[config.mk]
export PLATFORM = ihp-sg13g2
export DESIGN_NAME = scan_ctrl
export DESIGN_NICKNAME = d
export VERILOG_FILES = /design/src/rtl/scan_pkg.sv /design/src/rtl/scan_ctrl_tick_gen.sv /design/src/rtl/scan_ctrl.sv
export SDC_FILE = /design/constraint.sdc
export NUM_CORES = 1
export LEC_CHECK = 0
export BUFFER_PORTS_ARGS = -buffer_cell sg13g2_buf_4
export CELL_PAD_IN_SITES_DETAIL_PLACEMENT = 0
export CELL_PAD_IN_SITES_GLOBAL_PLACEMENT = 1
export CORE_ASPECT_RATIO = 0.9
export CORE_MARGIN = 24
export CORE_UTILIZATION = 40
export CTS_CLUSTER_SIZE = 5
export DETAILED_ROUTE_END_ITERATION = 10
export PLACE_DENSITY = 0.71
export SLEW_MARGIN = 20
export SYNTH_ARGS = -nofsm -noshare
export SYNTH_HDL_FRONTEND = slang
export SYNTH_SLANG_ARGS = --single-unit
[constraint.sdc]
create_clock -name clk -period 3.45 [get_ports clk]
set_input_delay 0 -clock clk [delete_from_list [all_inputs] [get_ports clk]]
set_output_delay 0 -clock clk [all_outputs]
set_load 0.02 [all_outputs]
[src/rtl/scan_pkg.sv]
// Shared constants and types for the seven-segment scan controller and its decoder stage.
package scan_pkg;

  localparam int DIGITS = 4;
  localparam int IDX_W  = 2;
  localparam int VAL_W  = 4;

  typedef logic [IDX_W-1:0] idx_t;
  typedef logic [VAL_W-1:0] val_t;

endpackage

[src/rtl/scan_ctrl_tick_gen.sv]
// Refresh divider: counts 0..DIV_MAX while run is high and flags the terminal count.
module tick_gen #(
  parameter int DIV_W   = 16,
  parameter int DIV_MAX = 49999
) (
  input  logic clk,
  input  logic rst,
  input  logic run,
  output logic tc
);

  logic [DIV_W-1:0] cnt;

  if (DIV_MAX < 0 || longint'(DIV_MAX) > ((longint'(1) << DIV_W) - 1)) begin : g_div_max_range
    $error("tick_gen: DIV_MAX does not fit in DIV_W bits");
  end

  // tc is qualified by run so a frozen divider never reports a terminal count.
  assign tc = run && (cnt == DIV_W'(DIV_MAX));

  always_ff @(posedge clk) begin
    if (rst) begin
      cnt <= '0;
    end else if (run) begin
      // NOTE: clocked state always uses <= so every register samples pre-edge values.
      cnt <= tc ? '0 : cnt + DIV_W'(1);
    end
  end

endmodule

[src/rtl/scan_ctrl.sv]
// Four-digit display scan controller with a shadow value committed at frame boundaries.
// Optional blink of the whole display is enabled by defining SCAN_BLINK_EN.
module scan_ctrl
  import scan_pkg::*;
#(
  parameter int DIV_W        = 16,
  parameter int DIV_MAX      = 49999,
  parameter int BLINK_FRAMES = 64
) (
  input  logic             clk,
  input  logic             rst,
  input  logic             load,
  input  logic [VAL_W-1:0] din,
  input  logic             frz,
  output idx_t             en,
  output logic [VAL_W-1:0] num,
  output logic             tick,
  output logic             pending,
  output logic             blank
);

  logic       tc;
  logic       wrap;
  val_t       shadow;

  if (BLINK_FRAMES < 1) begin : g_blink_range
    $error("scan_ctrl: BLINK_FRAMES must be at least 1");
  end

  tick_gen #(
    .DIV_W   (DIV_W),
    .DIV_MAX (DIV_MAX)
  ) u_tick_gen (
    .clk (clk),
    .rst (rst),
    .run (~frz),
    .tc  (tc)
  );

  // A frame ends when the last digit hands over to digit 0.
  assign wrap = tc && (en == idx_t'(DIGITS - 1));

  always_ff @(posedge clk) begin
    if (rst) begin
      // NOTE: every register here is plain state, so all of it is reset explicitly.
      en      <= '0;
      num     <= '0;
      shadow  <= '0;
      pending <= 1'b0;
      tick    <= 1'b0;
    end else begin
      tick <= tc;
      if (tc) en <= en + idx_t'(1);
      if (load) shadow <= din;
      // On a coincident load the old shadow commits and the new one stays pending.
      if (wrap && pending) begin
        num     <= shadow;
        pending <= load;
      end else if (load) begin
        pending <= 1'b1;
      end
    end
  end

`ifdef SCAN_BLINK_EN
  localparam int FR_W = (BLINK_FRAMES > 1) ? $clog2(BLINK_FRAMES) : 1;

  logic [FR_W-1:0] frame_cnt;

  always_ff @(posedge clk) begin
    if (rst) begin
      frame_cnt <= '0;
      blank     <= 1'b0;
    end else if (wrap) begin
      if (frame_cnt == FR_W'(BLINK_FRAMES - 1)) begin
        frame_cnt <= '0;
        blank     <= ~blank;
      end else begin
        frame_cnt <= frame_cnt + FR_W'(1);
      end
    end
  end
`else
  assign blank = 1'b0;
`endif

endmodule

==> flow_summary_export.csv, run 1 <==
group,metric,value,unit
status,status,"finished clean",
floorplan,fp.dieArea,0.01650,mm^2
layout,drive_gt1_share,12.00,%
drt,drt-vias-per-instance,5.300,
clock_tree,cts.sinks,28,
floorplan,die_y,124.3,um
sta,final.setup.tns,0,ns
power_and_ir_drop,power.density,186.6,mW/mm^2
drt,firstDrtPassIters,4,
drt,wl_per_cell,20.34,um
yosys,ys.warnings.count,1,
setup_path,crit_path_max_fanout,7,
placed_design,routabilityCongestion,0.4839,
sta,rsz0062_at_grt,"no",
setup_path,worstPathRequired,3.53,ns
power_and_ir_drop,p_int,0.5115,mW
yosys,synth_cell_types,26,
grt,gr-total-overflow,0,
sta,drv_fanout,0,
setup_path,worstSetupPathType,"reg2reg",
layout,fillerInstances,346,
clock_tree,clk_pin_slew,0.05,ns
setup_path,r2r.worst_path.cells,4,
floorplan,nWellTaps,0,
grt,gr-usage-metal2,8.200,%
clock_tree,cts_root_buf,"buf_4",
setup_path,r2r-start,"u_tick_gen.cnt[0]$_SDFFE_PP0N_",
power_and_ir_drop,power_switching_share,13.92,%
power_and_ir_drop,pwr-share-seq,74.8,%
setup_path,worstPathArrival,1.55,ns
sta,finalSetupViolations,0,
yosys,synthCells,147,
sta,hold_violations,0,
grt,grt_pass1_wl,6847,um
floorplan,initial_core_util,42.61,%
floorplan,row_count,19,
power_and_ir_drop,clockPowerShare,20.3,%
clock_tree,postCtsSetupBuffers,0,
setup_path,rrSetupSlack,1.99,ns
grt,grt_pass1_vias,1179,
grt,grt_max_degree,9,
setup_path,r2r_end,"num[3]$_SDFFE_PP0P_",
floorplan,io_pins,17,
sta,finalCriticalPeriod,1.464,ns
drt,postRouteAntennaNets,0,
power_and_ir_drop,irDropWorstVdd,1.342,mV
sta,clock-skew-final,0.002854,ns
flow_run,drv_cap,0,
power_and_ir_drop,power.leakage,193.9,nW
grt,antenna_found_initial,0,
clock_tree,cts_tree,"done",
drt,drt_iter0_drc,54,
floorplan,dieWidth,132.7,um
grt,grt.total_usage,3.665,%
sta,slew_headroom,82.78,%
layout,finalNetCount,210,
placed_design,dp_slack,1.982,ns
layout,multiInputGateArea,0.001096,mm^2
sta,post-route-period-util,42.44,%
clock_tree,clock_latency,0.20,ns
power_and_ir_drop,p_total,0.5945,mW
layout,area_growth,23.23,%
setup_path,crit_start,"u_tick_gen.cnt[0]$_SDFFE_PP0N_",
layout,n_antenna_cell,0,
power_and_ir_drop,p_sw,0.08277,mW
yosys,avgSynthCellArea,17.59,um^2
sta,worst_slack,1.986,ns
drt,routed_wl,4068,um
grt,metal4_usage,0,%
clock_tree,htree_levels,2,
grt,metal3_usage,6.604,%
layout,ff_latch_area,0.001372,mm^2
sta,slew_violations,0,
setup_path,crit_path_start_kind,"flip-flop",
min_path,min_path_type,"in2reg",
yosys,ys_seq_elements,28,
floorplan,coreArea,0.006067,mm^2
drt,drc,0,
yosys,ys_seq_area_share,53.05,%
yosys,synth_area,0.002586,mm^2
placed_design,hpwl,3131,um
setup_path,endpoint,"num[3]$_SDFFE_PP0P_",
clock_tree,cts_buffer_depth,2,
sta,maxClockFrequency,683.0,MHz
drt,vias,1060,
sta,worst_pin_slew,0.4317,ns
placed_design,port_buffers,15,
setup_path,critPathCaptureType,"flip-flop",
grt,gr-max-usage-layer,"Metal2",
yosys,ys.flop_type,"dfrbpq_1",
power_and_ir_drop,combPwrFrac,4.9,%
clock_tree,cts-buffers-inserted,5,
[registers in the layout, indices dropped and copies added, names as in the netlist]
register        cells
num                 4
tick                1
u_tick_gen.cnt     16
shadow              4
pending             1
en                  2
[worst min-delay path by stage]
stage	from	endpoint	slack, ns	cells past startpoint
2_1_floorplan	din[3]	shadow[3]$_SDFFE_PP0P_	0.11	2
3_3_place_gp	rst	u_tick_gen.cnt[14]$_SDFFE_PP0N_	0.15	2
3_5_place_dp	rst	u_tick_gen.cnt[6]$_SDFFE_PP0N_	0.16	2
4_1_cts	load	shadow[1]$_SDFFE_PP0P_	0.03	3
5_1_grt	load	shadow[1]$_SDFFE_PP0P_	0.03	3
6_report	load	shadow[1]$_SDFFE_PP0P_	0.04	3
[cell usage in the layout, fill, tap and decap left out, types with 4 or more instances in the layout]
| cell type | instances |
|---|---|
| nand2_1 | 7 |
| nor2_1 | 14 |
| nand4_1 | 7 |
| dfrbpq_1 | 28 |
| nor3_1 | 9 |
| xnor2_1 | 9 |
| inv_1 | 8 |
| nor2b_1 | 15 |
| dlygate4sd3_1 | 8 |
| tiehi | 28 |
| nand2b_1 | 4 |
| mux2_1 | 9 |
| buf_1 | 6 |
| nor4_1 | 4 |
| buf_4 | 20 |
| a21oi_1 | 7 |
[synth_stat cells (3+ instances only)]
library cell | count | area share, %
nand2_1 | 7 | 2.0
a21oi_1 | 7 | 2.5
nand4_1 | 7 | 2.9
nor2b_1 | 15 | 5.3
nand3_1 | 3 | 1.1
mux2_1 | 9 | 6.3
nor4_2 | 3 | 2.5
inv_1 | 8 | 1.7
dfrbpq_1 | 28 | 53
o21ai_1 | 3 | 1.1
nor4_1 | 4 | 1.7
nand2b_1 | 4 | 1.4
buf_1 | 7 | 2.0
nor3_1 | 9 | 3.2
nor2_1 | 14 | 3.9
xnor2_1 | 9 | 5.1
[routing by layer]
layer   wire, um  vias up  share of wire (%)
Metal3      1854        8                 46
Metal1         -      601                  -
Metal5         0        -                  0
Metal4        45        0                1.1
Metal2      2167      451                 53
[worst max-delay path, cell delays in order (launching register included)]
cell,delay (ns)
dfrbpq_1,0.20
nor2b_1,0.17
nand4_1,0.42
nor4_2,0.35
mux2_1,0.22
[power by group through the flow]
| stage | Sequential [mW] | Clock, mW | Combinational [mW] |
|---|---|---|---|
| 6_report | 0.445 | 0.120 | 0.0291 |
| 3_3_place_gp | 0.451 | 0 | 0.0224 |
| 5_1_grt | 0.444 | 0.139 | 0.0324 |
| 3_5_place_dp | 0.451 | 0 | 0.0229 |
| 2_1_floorplan | 0.451 | 0 | 0.0144 |
| 4_1_cts | 0.445 | 0.126 | 0.0285 |
[stage by stage]
stage / std cells / cell area [um^2] / util [%] / hold slack, ns
final: 200 / 3186 / 52.51 / 0.03707
after global routing: 200 / 3186 / 52.51 / 0.03340
after CTS: 200 / 3186 / 52.51 / 0.03193
after detailed placement: 187 / 2983 / 49.16 / 0.1596
after global placement: 187 / 2983 / 49.16 / 0.1505
after floorplan: 174 / 2781 / - / 0.1058
[timing repair]
action | in CTS | in global routing
hold buffers | 8 | 0
hold endpoints to repair | 6 | 0
gates resized for setup | 0 | 0
[layout make-up]
| type | instances | area share (%) |
|---|---|---|
| Timing Repair Buffer | 29 | 12.30 |
| Multi-Input combinational cell | 101 | 34.40 |
| Tie cell | 29 | 6.606 |
| Sequential cell | 28 | 43.05 |
| Clock buffer | 5 | 2.278 |
| Inverter | 8 | 1.367 |
[cells by family (layout without fill, tap and decap cells)]
logic type             Yosys count  count (layout)  synth area share [%]
AND/OR/NAND/NOR                 71              71                 26.46
flip-flops                      28              28                 53.05
buffers and inverters           16              42                 4.000
AO/OA/AOI/OAI                   12              12                 4.561
XOR/XNOR                         9               9                 5.053
multiplexers                     9               9                 6.316
other                            2              29                0.5614
Note: power is estimated with default switching activity, not from simulation.
==> run 2: changes to the inputs <==
clock period = 1.4 ns   (was 3.45 ns; I/O delays follow)
==> run 2 against run 1 <==
Global-route usage about the same; sequential share of layout area decreased by 0.073 points; non-clock buffer count increased by 3; clock skew increased by 0.0030 ns; wire length about the same; count of clock-buffer cells in the layout unchanged; die area unchanged; via count increased by 0.94%; final area increased by 0.17%; register-to-register slack got worse by 1.8 ns; sequential cell count unchanged; critical path depth increased by 1; highest routed layer unchanged.
==> flow_summary_export.csv, run 2 (synthesis results as in run 1) <==
group,metric,value,unit
status,status,"finished clean",
power_and_ir_drop,power.leakage,191.7,nW
setup_path,crit_chain,"nor2b_1 -> nand4_1 -> nor4_2 -> buf_2 -> mux2_1",
clock_tree,htree_levels,2,
drt,postRouteAntennaNets,0,
setup_path,critPathCaptureType,"flip-flop",
setup_path,worstPathArrival,1.33,ns
sta,hold_violations,0,
floorplan,row_count,19,
setup_path,worstPathRequired,1.48,ns
clock_tree,cts_tree,"done",
sta,drv_fanout,0,
clock_tree,clk_pin_slew,0.05,ns
sta,clock-skew-final,0.005848,ns
floorplan,die_y,124.3,um
placed_design,routabilityCongestion,0.4834,
placed_design,port_buffers,15,
setup_path,crit_family,"simple AND/OR/NAND/NOR gates",
layout,area_growth,23.44,%
setup_path,rrSetupSlack,0.14,ns
placed_design,hpwl,3225,um
flow_run,drv_cap,0,
setup_path,crit_path_max_fanout,4,
layout,final_cell_mix,"28 x dfrbpq_1, 28 x tiehi, 20 x buf_4",
drt,drt_iter0_drc,71,
clock_tree,cts_buffer_depth,2,
power_and_ir_drop,irDropWorstVdd,2.655,mV
floorplan,dieWidth,132.7,um
layout,drive_gt1_share,12.32,%
drt,vias,1070,
floorplan,nWellTaps,0,
min_path,holdCritStartpoint,"frz",
sta,final.setup.tns,0,ns
clock_tree,clock_latency,0.19,ns
grt,antenna_found_initial,0,
clock_tree,cts.sinks,28,
drt,firstDrtPassIters,4,
setup_path,crit_path_start_kind,"flip-flop",
setup_path,slowest_stage,"nand4_1",
grt,gr-total-overflow,0,
clock_tree,cts_resized,0,
drt,drt-vias-per-instance,5.271,
floorplan,io_pins,17,
setup_path,r2r-start,"u_tick_gen.cnt[0]$_SDFFE_PP0N_",
grt,grt.total_usage,3.677,%
grt,grt_pass1_wl,6897,um
placed_design,placed_cells,191,
sta,rsz0062_at_grt,"no",
grt,grt_pass1_vias,1177,
sta,worst_pin_slew,0.3030,ns
layout,fin_cells,203,
sta,finalSetupViolations,0,
grt,grt_max_degree,9,
layout,largest_register_ffs,16,
layout,top_register,"u_tick_gen.cnt",
clock_tree,cts-buffers-inserted,5,
setup_path,worstSetupPathType,"reg2reg",
layout,largest_registers,"u_tick_gen.cnt (16), num (4), shadow (4)",
sta,slew_violations,0,
layout,final_util,52.60,%
sta,maxClockFrequency,795.0,MHz
drt,drc,0,
sta,finalCriticalPeriod,1.258,ns
power_and_ir_drop,power.density,456.2,mW/mm^2
layout,n_antenna_cell,0,
floorplan,fp.dieArea,0.01650,mm^2
placed_design,placed_area,0.003012,mm^2
drt,routed_wl,4065,um
power_and_ir_drop,p_total,1.456,mW
min_path,min_path_type,"in2reg",
sta,post-route-period-util,89.84,%
sta,slew_headroom,87.91,%
drt,wl_per_cell,20.02,um
setup_path,crit_start,"u_tick_gen.cnt[0]$_SDFFE_PP0N_",
setup_path,cp_num_buf_inv,1,
floorplan,initial_core_util,42.61,%
floorplan,coreArea,0.006067,mm^2
setup_path,cpPeakStageDelay,0.30,ns
layout,fin_area,0.003192,mm^2
clock_tree,cts_root_buf,"buf_4",
layout,finalNetCount,213,
-- run 2: changes by cell type in the layout (fill, tap and decap cells not counted), sizes merged --
cell	change
buf	+5
dlygate4sd3	-2
-- run 2: area by class of cell --
type / count / area [um^2]
flip-flops and latches: 28 / 1372
multi-input cells: 101 / 1096
clock buffers: 5 / 72.58
repair buffers: 32 / 397.4
tie cells: 29 / 210.5
fillers: 359 / 2876
inverters: 8 / 43.55
-- run 2: repair_timing --
action | 4_1_cts | 5_1_grt
hold buffers | 6 | 0
setup endpoints to repair | 0 | 4
endpoints found under the hold margin | 4 | 0
setup buffers | 0 | 1
-- run 2: power breakdown --
part / total, mW / internal [mW] / switching, mW
clock: 0.292 / 0.132 / 0.160
combinational: 0.0674 / 0.0339 / 0.0335
sequential: 1.10 / 1.09 / 0.00469
-- run 2: path summary, 6_finish.rpt --
kind | end | depth (start not counted)
setup / recovery | num[3]$_SDFFE_PP0P_ | 5
hold / removal | u_tick_gen.cnt[0]$_SDFFE_PP0N_ | 3
setup reg to reg | num[3]$_SDFFE_PP0P_ | 5
hold reg to reg | shadow[0]$_SDFFE_PP0P_ | 2
-- run 2: worst register-to-register path: stages (launching register included) --
cell and delay (ns):
dfrbpq_1 0.20, nor2b_1 0.16, nand4_1 0.30, nor4_2 0.19, buf_2 0.14, mux2_1 0.16
-- run 2: through the flow --
| stage | worst slack [ns] | hold slack (ns) |
|---|---|---|
| 2_1_floorplan | 0.2466 | 0.1058 |
| 3_3_place_gp | 0.1257 | 0.1721 |
| 3_5_place_dp | 0.07593 | 0.1761 |
| 4_1_cts | 0.06898 | 0.03343 |
| 5_1_grt | 0.02998 | 0.03386 |
| 6_report | 0.1422 | 0.04476 |
-- run 2: metal layers --
metal   wire length, um  up-vias  track usage, %
Metal5                0        -               0
Metal4               52        0               0
Metal3             1907        9           6.281
Metal2             2104      456           8.669
Metal1                -      605               -
